File: config.mk
export PLATFORM = asap7
export DESIGN_NAME = alloc_arbiter
export DESIGN_NICKNAME = d
export VERILOG_FILES = /design/src/rtl/alloc_arbiter.sv
export SDC_FILE = /design/constraint.sdc
export NUM_CORES = 1
export LEC_CHECK = 0
export ABC_AREA = 1
export BUFFER_PORTS_ARGS = -buffer_cell BUFx4_ASAP7_75t_R
export CORE_MARGIN = 0.75
export CORE_UTILIZATION = 50
export CORNER = BC
export CTS_BUF_LIST = BUFx8_ASAP7_75t_R
export DETAILED_ROUTE_END_ITERATION = 6
export PLACE_DENSITY = 0.81
export REMOVE_ABC_BUFFERS = 1
export SYNTH_ARGS = -nofsm -noshare
export SYNTH_HDL_FRONTEND = slang
export SYNTH_SLANG_ARGS = --single-unit
File: constraint.sdc
# times in ps, capacitances in fF
create_clock -name clk -period 330 [get_ports clk]
set_input_delay 33 -clock clk [delete_from_list [all_inputs] [get_ports clk]]
set_output_delay 33 -clock clk [all_outputs]
set_load 0.5 [all_outputs]
File: src/rtl/alloc_arbiter.sv
// alloc_arbiter: round-robin arbiter that serialises alloc/free commands from
// N_PORTS requesters onto a single block allocator, with a completion timeout.
//   state | meaning
//   IDLE  | waiting for a request, accepts the round-robin winner
//   ISSUE | one-cycle command strobe to the allocator
//   WAIT  | waiting for mgr_done or timeout
//   RESP  | one-cycle response to the winning port
module alloc_arbiter #(
  parameter int N_PORTS = 4,
  parameter int SIZE_W  = 8,
  parameter int ADDR_W  = 12,
  parameter int TIMEOUT = 64
) (
  input  logic                        clk,
  input  logic                        rst_n,
  input  logic [N_PORTS-1:0]          req_valid,
  input  logic [N_PORTS-1:0]          req_op,
  input  logic [N_PORTS*SIZE_W-1:0]   req_size,
  input  logic [N_PORTS*ADDR_W-1:0]   req_addr,
  output logic [N_PORTS-1:0]          req_ready,
  output logic [N_PORTS-1:0]          rsp_valid,
  output logic [ADDR_W-1:0]           rsp_addr,
  output logic [1:0]                  rsp_status,
  output logic                        mgr_req,
  output logic                        mgr_op,
  output logic [SIZE_W-1:0]           mgr_size,
  output logic [ADDR_W-1:0]           mgr_addr,
  input  logic                        mgr_done,
  input  logic                        mgr_fail,
  input  logic [ADDR_W-1:0]           mgr_rsp_addr,
  output logic                        busy,
  output logic [15:0]                 fail_cnt
);

  localparam int PW = $clog2(N_PORTS);
  localparam int CW = $clog2(TIMEOUT);
  localparam logic [N_PORTS-1:0] ONE = {{(N_PORTS-1){1'b0}}, 1'b1};

  typedef enum logic [1:0] {IDLE, ISSUE, WAIT, RESP} state_t;

  state_t               state;
  logic [PW-1:0]        rr_ptr;
  logic [PW-1:0]        sel;
  logic [CW-1:0]        wcnt;

  logic [N_PORTS-1:0]   rot;
  logic [PW-1:0]        pick;
  logic                 found;
  logic                 accept;
  logic                 pick_op;
  logic [SIZE_W-1:0]    pick_size;
  logic [ADDR_W-1:0]    pick_addr;

  // Rotate valids so bit 0 is the rr_ptr port; the lowest set bit wins.
  always_comb begin
    rot   = N_PORTS'({req_valid, req_valid} >> rr_ptr);
    found = |rot;
    pick  = rr_ptr;
    for (int i = N_PORTS - 1; i >= 0; i--)
      if (rot[i]) pick = PW'((int'(rr_ptr) + i) % N_PORTS);
    pick_op   = 1'b0;
    pick_size = '0;
    pick_addr = '0;
    for (int i = 0; i < N_PORTS; i++)
      if (PW'(i) == pick) begin
        pick_op   = req_op[i];
        pick_size = req_size[i*SIZE_W +: SIZE_W];
        pick_addr = req_addr[i*ADDR_W +: ADDR_W];
      end
  end

  assign accept    = rst_n && (state == IDLE) && found;
  assign req_ready = accept ? (ONE << pick) : '0;

  always_ff @(posedge clk) begin
    if (!rst_n) begin
      state      <= IDLE;
      rr_ptr     <= '0;
      sel        <= '0;
      wcnt       <= '0;
      rsp_valid  <= '0;
      rsp_addr   <= '0;
      rsp_status <= 2'b00;
      mgr_req    <= 1'b0;
      mgr_op     <= 1'b0;
      mgr_size   <= '0;
      mgr_addr   <= '0;
      busy       <= 1'b0;
      fail_cnt   <= 16'd0;
    end else begin
      mgr_req    <= 1'b0;
      rsp_valid  <= '0;
      rsp_addr   <= '0;
      rsp_status <= 2'b00;
      case (state)
        IDLE: begin
          if (found) begin
            sel      <= pick;
            mgr_op   <= pick_op;
            mgr_size <= pick_size;
            mgr_addr <= pick_addr;
            busy     <= 1'b1;
            // zero-size alloc is answered locally, allocator untouched
            if (!pick_op && (pick_size == '0)) begin
              state      <= RESP;
              rsp_valid  <= ONE << pick;
              rsp_status <= 2'b11;
            end else begin
              state   <= ISSUE;
              mgr_req <= 1'b1;
            end
          end
        end
        ISSUE: begin
          wcnt  <= '0;
          state <= WAIT;
        end
        WAIT: begin
          if (mgr_done) begin
            state      <= RESP;
            rsp_valid  <= ONE << sel;
            rsp_status <= mgr_fail ? 2'b01 : 2'b00;
            rsp_addr   <= (!mgr_fail && !mgr_op) ? mgr_rsp_addr : '0;
          end else if (wcnt == CW'(TIMEOUT - 1)) begin
            state      <= RESP;
            rsp_valid  <= ONE << sel;
            rsp_status <= 2'b10;
          end else begin
            wcnt <= wcnt + 1'b1;
          end
        end
        RESP: begin
          if ((rsp_status != 2'b00) && (fail_cnt != 16'hFFFF))
            fail_cnt <= fail_cnt + 16'd1;
          rr_ptr <= (sel == PW'(N_PORTS - 1)) ? '0 : sel + 1'b1;
          busy   <= 1'b0;
          state  <= IDLE;
        end
        default: state <= IDLE;
      endcase
    end
  end

endmodule

# Yosys cells after proc, flatten, opt, wreduce, memory -nomap -nowiden
# Index checks and enable logic that the tools add are counted.
[word_totals]
regBits = 69
in_bits = 104
word_cells = 97
[op_classes]
n_addsub = 6
eq_ne = 13
shifts = 3
muxes = 40
reduce_logical = 22
[ops]
columns = ["operator", "count"]
rows = [
  ["12-bit two-way mux", 4],
  ["8-bit two-way mux", 4],
  ["2-bit two-way mux", 13],
  ["4-bit two-way mux", 5],
  ["16-bit by 1-bit adder with 16-bit output, second input constant", 1],
  ["16-bit != test, second input constant", 1],
  ["6-bit two-way mux", 2],
  ["6-bit one-hot mux with 2 select lines", 1],
  ["8-bit zero test", 1],
  ["2-bit one-hot mux with 4 select lines", 1],
  ["4-bit one-hot mux with 2 select lines", 1],
  ["2-bit AND reduction", 4],
  ["1-bit by 2-bit << shifter with 4-bit output, first input constant", 2],
  ["8-bit by 2-bit right shift with 4-bit output", 1],
  ["1-bit two-way mux", 7],
  ["6-bit by 1-bit adder with 6-bit output, second input constant", 1],
  ["2-bit equality test, second input constant", 3],
  ["6-bit equality test, second input constant", 1],
  ["2-bit != test, second input constant", 3],
  ["3-bit AND reduction", 2],
  ["2-bit nonzero test", 3],
  ["1-bit logical AND", 5],
  ["2-bit by 1-bit adder with 2-bit output, second input constant", 2],
  ["2-bit adder, second input constant", 2],
  ["10 further kinds", 14],
]

# Longest topological paths before layout
# Gate-level depths: netlist (run 1).
[depth]
word_depth = 15
mapped_depth = 18

# Worst setup path after synthesis (run 1)
# Ideal clock, no wire load.
[synth_timing]
path_type = "flip-flop to flip-flop"
from = "register fail_cnt[0]"
to = "register fail_cnt[7]"
setup_ps = 15.3
t_arrival_ps = 299.9
setup_slack_ps = 14.8
path_stages_with_launch = 13
path_buffers = 1
path_cell_list = "DFFHQNx1 > OR4x1 > NOR2x1 > AND3x1 > AND3x1 > AND3x1 > AND2x2 > NAND2x1 > OAI21x1 > INVx1 > BUFx3 > NAND2x1 > AND3x1"
[synth_via]
elab_chain_len = 3
elab_cells_between_ends = 4
cone_classes = "add/sub (1); eq/ne (1); reduce/logical (2)"
[synth_lines]
columns = ["item", "line", "text"]
rows = [
  ["from (decl)", "32", "output logic [15:0] fail_cnt"],
  ["from (signal assigned)", "134", "fail_cnt <= fail_cnt + 16'd1;"],
  ["parallel branches: the longest is 3 deep, another holds 16-bit by 1-bit adder with 16-bit output", "n/a", ""],
]
# Several ways; the timed one is not identified.
# A chain may end at the register's enable or synchronous reset.

# Final worst setup path (run 1)
[layout_timing]
from = "register rr_ptr[0]"
to = "register rsp_valid[1]"
[layout_via]
elab_chain_len = 15
elab_cells_between_ends = 28
cone_classes = "add/sub (3); eq/ne (3); shift (2); mux (15); reduce/logical (5)"
[layout_lines]
columns = ["item", "line", "text"]
rows = [
  ["from (decl)", "42", "logic [PW-1:0] rr_ptr;"],
  ["from (signal assigned)", "135", "rr_ptr <= (sel == PW'(N_PORTS - 1)) ? '0 : sel + 1'b1;"],
  ["2-bit adder / 8-bit by 2-bit right shift with 4-bit output (equally long branches)", "60, 56", ""],
  ["2-bit two-way mux (4 in a row)", "60", "if (rot[i]) pick = PW'((int'(rr_ptr) + i) % N_PORTS);"],
  ["2-bit zero test", "65", "if (PW'(i) == pick) begin"],
  ["8-bit two-way mux / 1-bit two-way mux (equally long branches) (4 in a row)", "65", ""],
  ["8-bit zero test / 1-bit zero test (equally long branches)", "104", "if (!pick_op && (pick_size == '0)) begin"],
  ["1-bit logical AND", "104", ""],
  ["4-bit two-way mux", "104", ""],
  ["4-bit two-way mux (*)", "97", "if (found) begin"],
  ["4-bit one-hot mux with 2 select lines (*)", "95", "case (state)"],
  ["to (signal assigned)", "106", "rsp_valid <= ONE << pick;"],
  ["to (signal assigned)", "121", "rsp_valid <= ONE << sel;"],
  ["to (signal assigned)", "126", "rsp_valid <= ONE << sel;"],
  ["to (decl)", "21", "output logic [N_PORTS-1:0] rsp_valid,"],
]
# Mark *: on every way between the ends. The rest lies on a longest branch, timed or not.

==> results of run 1 <==
[tightest hold or removal path: cells and delay by family]
family | cells | cell delay [ps]
and+or+nand+nor | 1 | 7
buffers and inverters | 2 | 22
[routing by layer]
metal	wire length, um	global-route usage
M2	520	0.224
M3	660	0.212
M4	150	0.0427
M5	67	0.0378
M6	0	0
M7	0	0
[cells in the mapped netlist, drive strengths merged, types with 14 or more instances]
cell / instances / area, um2
INV: 118 / 5.26
BUF: 21 / 1.97
AOI21: 23 / 2.68
AND2: 18 / 1.63
AO21: 36 / 3.15
NAND3: 14 / 2.38
NOR2: 65 / 6.04
OA21: 36 / 3.67
DFFHQN: 69 / 20.1
NAND2: 45 / 4.58
OAI21: 19 / 2.22
AND3: 21 / 1.84
[report_power, final]
group          internal, mW  total, mW  switching, mW
clock                 0.140      0.251          0.111
sequential            0.363      0.376         0.0137
combinational         0.237      0.474          0.238
[repair_timing]
action	CTS	global route
gates resized for setup	3	7
gates cloned	0	1
setup buffers	6	18
pin swaps	0	17
endpoints found under the setup margin	8	10
[cell families after synthesis]
| logic type | count (synthesis) | share of synthesized area |
|---|---|---|
| buf+inv | 139 | 0.114 |
| flops | 69 | 0.316 |
| simple gates | 184 | 0.306 |
| xor+xnor | 3 | 0.00756 |
| compound gates | 147 | 0.257 |
[registers in the layout, summed over array words and instances, names as in the netlist, 4 cells and up]
signal     count
mgr_addr      12
wcnt           6
fail_cnt      16
mgr_size       8
rsp_addr      12
rsp_valid      4
[final timing paths]
kind / cells after the start / from / endpoint
worst max-delay path: 18 / rr_ptr[0]$_SDFFE_PN0P_ / rsp_valid[1]$_SDFF_PN0_
worst min-delay path: 3 / mgr_rsp_addr[0] / rsp_addr[0]$_SDFF_PN0_
worst max register to register: 18 / rr_ptr[0]$_SDFFE_PN0P_ / rsp_valid[1]$_SDFF_PN0_
worst min register to register: 1 / fail_cnt[3]$_SDFFE_PN0P_ / fail_cnt[3]$_SDFFE_PN0P_
[final cells by class]
type | instances | share of cell area
clock inverters | 4 | 0.00251
well taps | 82 | 0.0274
repair buffers | 206 | 0.239
flip-flops and latches | 69 | 0.231
multi-input cells | 334 | 0.420
inverters | 118 | 0.0606
clock buffers | 10 | 0.0201
[stage by stage]
| stage | TNS [ps] | instances |
|---|---|---|
| after CTS | 0 | 804 |
| after detailed placement | -5.33 | 784 |
| final | 0 | 823 |
| after global placement | 0 | 784 |
| after floorplan | -1697 | 521 |
| after global routing | -39.2 | 823 |
==> results.yml, run 1 <==
status:
  status: "completed"
layout:
  nFillCells: 617
  multiInputGateArea_um2: 36.6
  diodes: 0
  final_common_cell: "BUFx4"
  fin_nets: 842
  final_cell_area_um2: 87.1
  area_growth_syn_to_layout_pct: 36.9
  drive_gt1_frac: 0.414
  most-common-layout-cells: "BUFx4, INVx1, DFFHQNx1"
  final_util: 0.701
  seq_area_um2: 20.1
floorplanning:
  fp-row-count: 41
  start_util: 0.512
  dieWidth_um: 12.8
  die_h_um: 12.8
  ios: 165
  die_area_um2: 163
  core-area_um2: 124
sta:
  skew_ps: 2.23
  period_share: 0.985
  holdWs_ps: 11.6
  fin_ws_ps: 4.95
  period_needed_ps: 325
  grt_setup_unrepaired: "true"
  final-hold-violation-count: 0
  setup-violations-final: 0
  fmax_ghz: 3.08
  worstMarginPinSlew_ps: 91.7
  slew_headroom: 0.714
  slew_viol_final: 0
placement:
  place.gp.congestion: 0.561
  dp_slack_ps: -1.83
  place_area_um2: 82.4
  io_buffers: 164
  dpl.hpwl_um: 1100
setup_path:
  critPathLaunchType: "register"
  critPathBufInv: 5
  slowest_delay_ps: 42
  required_ps: 365
  path_delay_family: "simple AND/OR/NAND/NOR gates"
  cp.arrival_ps: 360
  crit_top_cell: "NAND2x1"
  r2r_setup_slack_ps: 5
  cp_slowest_cell: "DFFHQNx1"
  critPathKind: "register to register"
  crit_fanout: 8
  end_kind: "register"
  path_cells: "BUFx6f, INVx6, NAND2x1, AO21x1, OAI21x1, BUFx3, OAI21x1, NAND2x2, BUFx3, AND3x1, NOR2x1, NAND2x1, NOR2x1, NAND2x1, NOR3x2, BUFx6f, NAND3x1, AOI21x1"
drt:
  drt-initial-drc-count: 89
  wire_per_inst_um: 1.70
  wl_um: 1400
  drc: 0
  via_per_inst: 6.28
  antenna_left: 0
  firstDrtPassIters: 3
  num_vias: 5171
pwr:
  power_mw: 1.10
  power_density_mw_per_mm2: 12700
  p_leak_nw: 56.2
  vdd_drop_max_v: 0.00678
yosys:
  ys_warn_count: 1
  syn_area_per_cell_um2: 0.117
  syn_area_um2: 63.6
  syn_inst: 542
  yosysUniqueCellTypes: 35
  synthArstFlopShare: 0
  ys_seq_elements: 69
  synth_ff_type: "DFFHQNx1"
  yosysSeqAreaShare: 0.316
clock_tree:
  hold_buffers: 0
  clk_latency_ps: 40
  cts.sinks: 69
  htree_levels: 3
  clockRootBuffer: "BUFx8"
  path_clk_slew_ps: 12
  clockBufferDepth: 2
  cts_tree: "built"
  cts-buffers-inserted: 9
flow_run:
  cap_violations: 0
global_route:
  grt_pass1_vias: 5087
  grt_util_all_layers: 0.106
  grt_pass1_wl_um: 2270
  overflow: 0
  grt_max_degree: 40
worst_hold_path:
  min_path_type: "primary input to register"
Power figures use the tool's default switching activity.
==> inputs of run 2 (changes only) <==
==> constraint.sdc (replaced) <==
# times in ps, capacitances in fF
create_clock -name clk -period 330 [get_ports clk]
set_input_delay 33 -clock clk [delete_from_list [all_inputs] [get_ports clk]]
set_output_delay 33 -clock clk [all_outputs]
set_load 10 [all_outputs]
==> run 2 against run 1 <==
Fmax is essentially flat; global-route usage shrank 0.26 points; critical path depth shrank 6; non-clock buffer count grew 1; clock-buffer cell count is the same; routed wire length grew 1.1%; power grew 11%; sequential share of layout area shrank 0.23 points; worst setup slack is essentially flat; die area is the same; critical path type is now register to primary output; critical endpoint is now req_ready[3]; largest cell class unchanged; highest routed layer unchanged.
==> results.yml, run 2 (same netlist as run 1, synthesis figures left out) <==
global_route:
  grt_util_all_layers: 0.103
  grt_pass1_vias: 5140
  overflow: 0
  grt_max_degree: 40
  grt_pass1_wl_um: 2230
pwr:
  comb_power_share: 0.468
  switching_share: 0.383
  p_sw_uw: 467
  seqPwrFrac: 0.308
  p_leak_nw: 57.4
  clkPwrFrac: 0.224
  vdd_drop_max_v: 0.00800
  p_int_uw: 753
  power_mw: 1.22
  power_density_mw_per_mm2: 13900
floorplanning:
  ios: 165
  start_util: 0.512
  die_h_um: 12.8
  dieWidth_um: 12.8
  core-area_um2: 124
  die_area_um2: 163
  fp-row-count: 41
setup_path:
  cp_slowest_cell: "DFFHQNx1"
  required_ps: 297
  rr_worst_depth: 20
  r2r_setup_slack_ps: 8
  reg2reg_to: "rsp_status[1]$_SDFF_PN0_"
  r2r-start: "rr_ptr[0]$_SDFFE_PN0P_"
  crit_top_cell: "OAI21x1"
  slowest_delay_ps: 38
  critPathKind: "register to primary output"
  critPathLaunchType: "register"
  crit_fanout: 18
  end_kind: "primary output"
  path_cells: "BUFx6f, BUFx3, AND2x4, OAI21x1, OAI21x1, NOR2x1, OAI21x1, AOI21x1, BUFx6f, NOR2x2, AND2x2, BUFx4"
  crit_start: "rr_ptr[0]$_SDFFE_PN0P_"
  endpoint: "req_ready[3]"
  cp.arrival_ps: 292
drt:
  firstDrtPassIters: 4
  wl_m2_um: 523
  m3_length_um: 669
  via_per_inst: 6.29
  wl_m4_um: 158
  wl_um: 1410
  drt-initial-drc-count: 71
  antenna_left: 0
  num_vias: 5210
  drc: 0
  wire_per_inst_um: 1.71
sta:
  worstMarginPinSlew_ps: 92.5
  fmax_ghz: 3.08
  slew_viol_final: 0
  grt_setup_unrepaired: "true"
  fin_ws_ps: 4.92
  setup-violations-final: 0
  skew_ps: 2.61
  final-hold-violation-count: 0
  slew_headroom: 0.711
  period_needed_ps: 325
  period_share: 0.985
  holdWs_ps: 11.0
layout:
  nFillCells: 662
  final_common_cell: "BUFx4"
  largest_reg_flops: 16
  most-common-layout-cells: "BUFx4, INVx1, DFFHQNx1"
  reg_top3: "fail_cnt (16), mgr_addr (12), rsp_addr (12)"
  multiInputGateArea_um2: 36.8
  area_growth_syn_to_layout_pct: 38.3
  seq_area_um2: 20.1
  drive_gt1_frac: 0.418
  diodes: 0
  fin_nets: 845
  top_register: "fail_cnt"
placement:
  dp_slack_ps: -4.88
  place.gp.congestion: 0.560
  dpl.hpwl_um: 1100
  io_buffers: 164
worst_hold_path:
  hp-start: "mgr_rsp_addr[7]"
  min_path_type: "primary input to register"
clock_tree:
  cts_tree: "built"
  cts.sinks: 69
  clockBufferDepth: 2
  clockRootBuffer: "BUFx8"
  hold_buffers: 0
  cts-buffers-inserted: 9
  path_clk_slew_ps: 12
  clk_latency_ps: 40
  htree_levels: 3
flow_run:
  cap_violations: 0
status:
  status: "completed"
## run 2: worst min-delay path by stage
stage,to,slack (ps),depth (start not counted)
6_report,rsp_addr[7]$_SDFF_PN0_,11,3
5_1_grt,rsp_addr[1]$_SDFF_PN0_,10,3
4_1_cts,rsp_addr[1]$_SDFF_PN0_,10,3
3_5_place_dp,fail_cnt[3]$_SDFFE_PN0P_,39,1
3_3_place_gp,fail_cnt[3]$_SDFFE_PN0P_,39,1
2_1_floorplan,fail_cnt[3]$_SDFFE_PN0P_,32,2
## run 2: power by group through the flow
stage	clock [mW]	sequential, mW	combinational [mW]
2_1_floorplan	0	0.388	0.381
3_3_place_gp	0	0.385	0.521
3_5_place_dp	0	0.386	0.525
4_1_cts	0.275	0.376	0.542
5_1_grt	0.284	0.377	0.592
6_report	0.273	0.376	0.571
## run 2: worst max-delay path: cells and delay by family, from the launching register on
kind	cells	cell delay, ps
AOI/OAI and AO/OA	4	47
DFF	1	38
buffers and inverters	4	85
and+or+nand+nor	4	70
## run 2: what timing repair did
| item | 4_1_cts | 5_1_grt |
|---|---|---|
| resized for setup | 3 | 16 |
| setup endpoints to repair | 10 | 12 |
| pin swaps | 3 | 21 |
| gates cloned | 0 | 2 |
| setup buffers | 12 | 16 |
## run 2: area by class of cell
| class | count | share of cell area |
|---|---|---|
| Clock buffer | 10 | 0.0199 |
| Sequential cell | 69 | 0.229 |
| Timing Repair Buffer | 207 | 0.240 |
| Clock inverter | 6 | 0.00530 |
| Inverter | 118 | 0.0600 |
| Multi-Input combinational cell | 336 | 0.418 |
| Tap cell | 82 | 0.0272 |
## run 2: per-stage QoR
| step | TNS [ps] | utilization | std cells | instance area [um2] |
|---|---|---|---|---|
| CTS | -8.91 | 0.689 | 810 | 85.7 |
| global route | -21.2 | 0.708 | 828 | 88.0 |
| detailed placement | -20.3 | 0.661 | 782 | 82.2 |
| floorplan | -1750 | - | 521 | 61.7 |
| global placement | 0 | 0.661 | 782 | 82.2 |
| finish | 0 | 0.708 | 828 | 88.0 |
## run 2: per-layer routing
| layer | GRT usage | vias up | part of all wire |
|---|---|---|---|
| M3 | 0.209 | 344 | 0.47 |
| M7 | 0 | - | 0 |
| M1 | - | 2143 | - |
| M5 | 0.0339 | 0 | 0.044 |
| M4 | 0.0420 | 69 | 0.11 |
| M2 | 0.218 | 2654 | 0.37 |
| M6 | 0 | 0 | 0 |
==> inputs of run 3 (changes only) <==
--- a/config.mk
+++ b/config.mk
@@ -5,14 +5,13 @@
 export SDC_FILE = /design/constraint.sdc
 export NUM_CORES = 1
 export LEC_CHECK = 0
-export ABC_AREA = 1
 export BUFFER_PORTS_ARGS = -buffer_cell BUFx4_ASAP7_75t_R
 export CORE_MARGIN = 0.75
 export CORE_UTILIZATION = 50
 export CORNER = BC
 export CTS_BUF_LIST = BUFx8_ASAP7_75t_R
 export DETAILED_ROUTE_END_ITERATION = 6
-export PLACE_DENSITY = 0.81
+export PLACE_DENSITY = 0.83
 export REMOVE_ABC_BUFFERS = 1
 export SYNTH_ARGS = -nofsm -noshare
 export SYNTH_HDL_FRONTEND = slang
==> run 3 against run 2 <==
Clock skew hardly changed; sequential power is 5% lower; hold slack worse by 0.48 ps; area after synthesis is 11% lower; die area is 10% lower; worst setup slack better by 17 ps; global-route usage is 0.38 points higher; routed wire length is 9.8% lower; cell count is 15% lower; critical endpoint is now req_ready[2]; largest power group is now registers.
==> results.yml, run 3 <==
setup_path:
  path_cells: "INVx1, AO32x1, AOI21x1, NAND2x2, AND3x1, BUFx4"
  cp.arrival_ps: 275
  crit_start: "rr_ptr[1]$_SDFFE_PN0P_"
  end_kind: "primary output"
  critPathKind: "register to primary output"
  cp_slowest_cell: "DFFHQNx1"
  r2r-start: "rr_ptr[1]$_SDFFE_PN0P_"
  required_ps: 297
  slowest_delay_ps: 50
  crit_fanout: 30
  critPathLaunchType: "register"
yosys:
  synthArstFlopShare: 0
  yosysTopAreaCell: "DFFHQNx1"
  synth_commonest_cells: "INVx1, DFFHQNx1, AO21x1"
  yosysSeqAreaShare: 0.357
  yosysTopAreaCellShare: 0.357
  synth_ff_type: "DFFHQNx1"
  yosysUniqueCellTypes: 31
  yosys-top-cells-area: "DFFHQNx1, AO21x1, AND3x1"
  syn_area_um2: 56.4
  syn_area_per_cell_um2: 0.120
  ys_warn_count: 1
  syn_inst: 468
  synthMostInstantiatedCell: "INVx1"
  ys_seq_elements: 69
drt:
  wl_um: 1280
  via_per_inst: 6.67
  drc: 0
  wire_per_inst_um: 1.81
  firstDrtPassIters: 4
  num_vias: 4707
  drt-initial-drc-count: 57
  antenna_left: 0
clock_tree:
  path_clk_slew_ps: 12
  clockBufferDepth: 2
  clk_latency_ps: 40
  cts.sinks: 69
  cts-buffers-inserted: 9
  cts_resized: 0
  cts_setup_buffers: 0
  clockRootBuffer: "BUFx8"
  hold_buffers: 0
  htree_levels: 3
  cts_tree: "built"
global_route:
  grt_max_degree: 58
  grt_pass1_wl_um: 2070
  grt_pass1_vias: 4585
  overflow: 0
  grt_util_all_layers: 0.107
pwr:
  vdd_drop_max_v: 0.00567
  power_density_mw_per_mm2: 12500
  p_leak_nw: 49.3
  power_uw: 949
sta:
  skew_ps: 2.60
  final-hold-violation-count: 0
  slew_viol_final: 0
  slew_headroom: 0.641
  period_needed_ps: 308
  fmax_ghz: 3.25
  setup-violations-final: 0
  grt_setup_unrepaired: "false"
  period_share: 0.933
  finalSetupTns_ps: 0
  worstMarginPinSlew_ps: 115
layout:
  fin_cells: 706
  reg_top3: "fail_cnt (16), mgr_addr (12), rsp_addr (12)"
  diodes: 0
  top_register: "fail_cnt"
  nFillCells: 594
  fin_nets: 727
  area_growth_syn_to_layout_pct: 34.7
  largest_reg_flops: 16
  drive_gt1_frac: 0.478
  most-common-layout-cells: "BUFx4, INVx1, DFFHQNx1"
  final_common_cell: "BUFx4"
floorplanning:
  dieWidth_um: 12.1
  ios: 165
  core-area_um2: 111
  fp-row-count: 39
  die_h_um: 12.1
  die_area_um2: 147
  start_util: 0.506
placement:
  io_buffers: 164
  dpl.hpwl_um: 1010
  place.gp.congestion: 0.569
  dp_cells: 690
worst_hold_path:
  hp-start: "mgr_rsp_addr[1]"
  min_path_type: "primary input to register"
flow_run:
  cap_violations: 0
status:
  status: "completed"
==> run 3: cell types whose count changed in the layout (fill, tap and decap cells not counted), sizes merged, moves of 16 or more <==
cell,change
AND2,+16
BUF,-40
OA21,-28
AND3,+21
OR2,+30
NOR2,-58
INV,-43
AOI21,-19
OA211,+23
NAND2,-31
==> run 3: cells by family after synthesis <==
group,Yosys count,share of synthesized area
compound gates,132,0.269
xor+xnor,5,0.0142
simple gates,164,0.271
buf+inv,98,0.0892
flops,69,0.357
==> run 3: stage by stage <==
| stage | util | instance area (um2) | setup WS (ps) | hold slack, ps |
|---|---|---|---|---|
| after floorplan | - | 54.6 | 23.7 | 32.5 |
| after detailed placement | 0.664 | 73.9 | 42.6 | 46.6 |
| final | 0.681 | 75.9 | 22.0 | 10.5 |
| after CTS | 0.681 | 75.9 | 27.4 | 9.23 |
| after global placement | 0.664 | 73.9 | 45.6 | 45.9 |
| after global routing | 0.681 | 75.9 | 11.0 | 8.35 |
==> run 3: worst max-delay path, delay by kind of cell, from the launching register on <==
kind	cells	cell delay, ps
compound gates	2	49
flops	1	50
simple gates	2	80
buf+inv	2	46
==> run 3: final cells by class <==
class                   count  area, um2  area share
clock buffers               9       1.57      0.0207
repair buffers            168       17.1       0.225
flip-flops and latches     69       20.1       0.265
well taps                  78       2.27      0.0299
clock inverters             7      0.423     0.00557
inverters                  74       3.24      0.0426
multi-input cells         301       31.2       0.411
==> run 3: final timing paths <==
check / endpoint / slack [ps] / cells after the start
hold / removal: rsp_addr[1]$_SDFF_PN0_ / 11 / 2
hold reg to reg: wcnt[5]$_SDFFE_PN0P_ / 47 / 2
setup / recovery: req_ready[2] / 22 / 6
setup reg to reg: mgr_req$_SDFF_PN0_ / 47 / 8
==> run 3: routing by layer <==
layer	global-route usage	up-vias	routed length, um
M5	0.0434	0	64
M6	0	0	0
M1	-	1924	-
M7	0	-	0
M3	0.199	313	566
M4	0.0484	85	157
M2	0.235	2385	486
==> run 3: report_power, final <==
part	internal, mW	total (mW)	leakage (nW)	switching [mW]
clock	0.131	0.250	1.61	0.119
sequential	0.347	0.357	11.2	0.0100
combinational	0.164	0.342	36.5	0.178
total	0.642	0.949	49.3	0.307
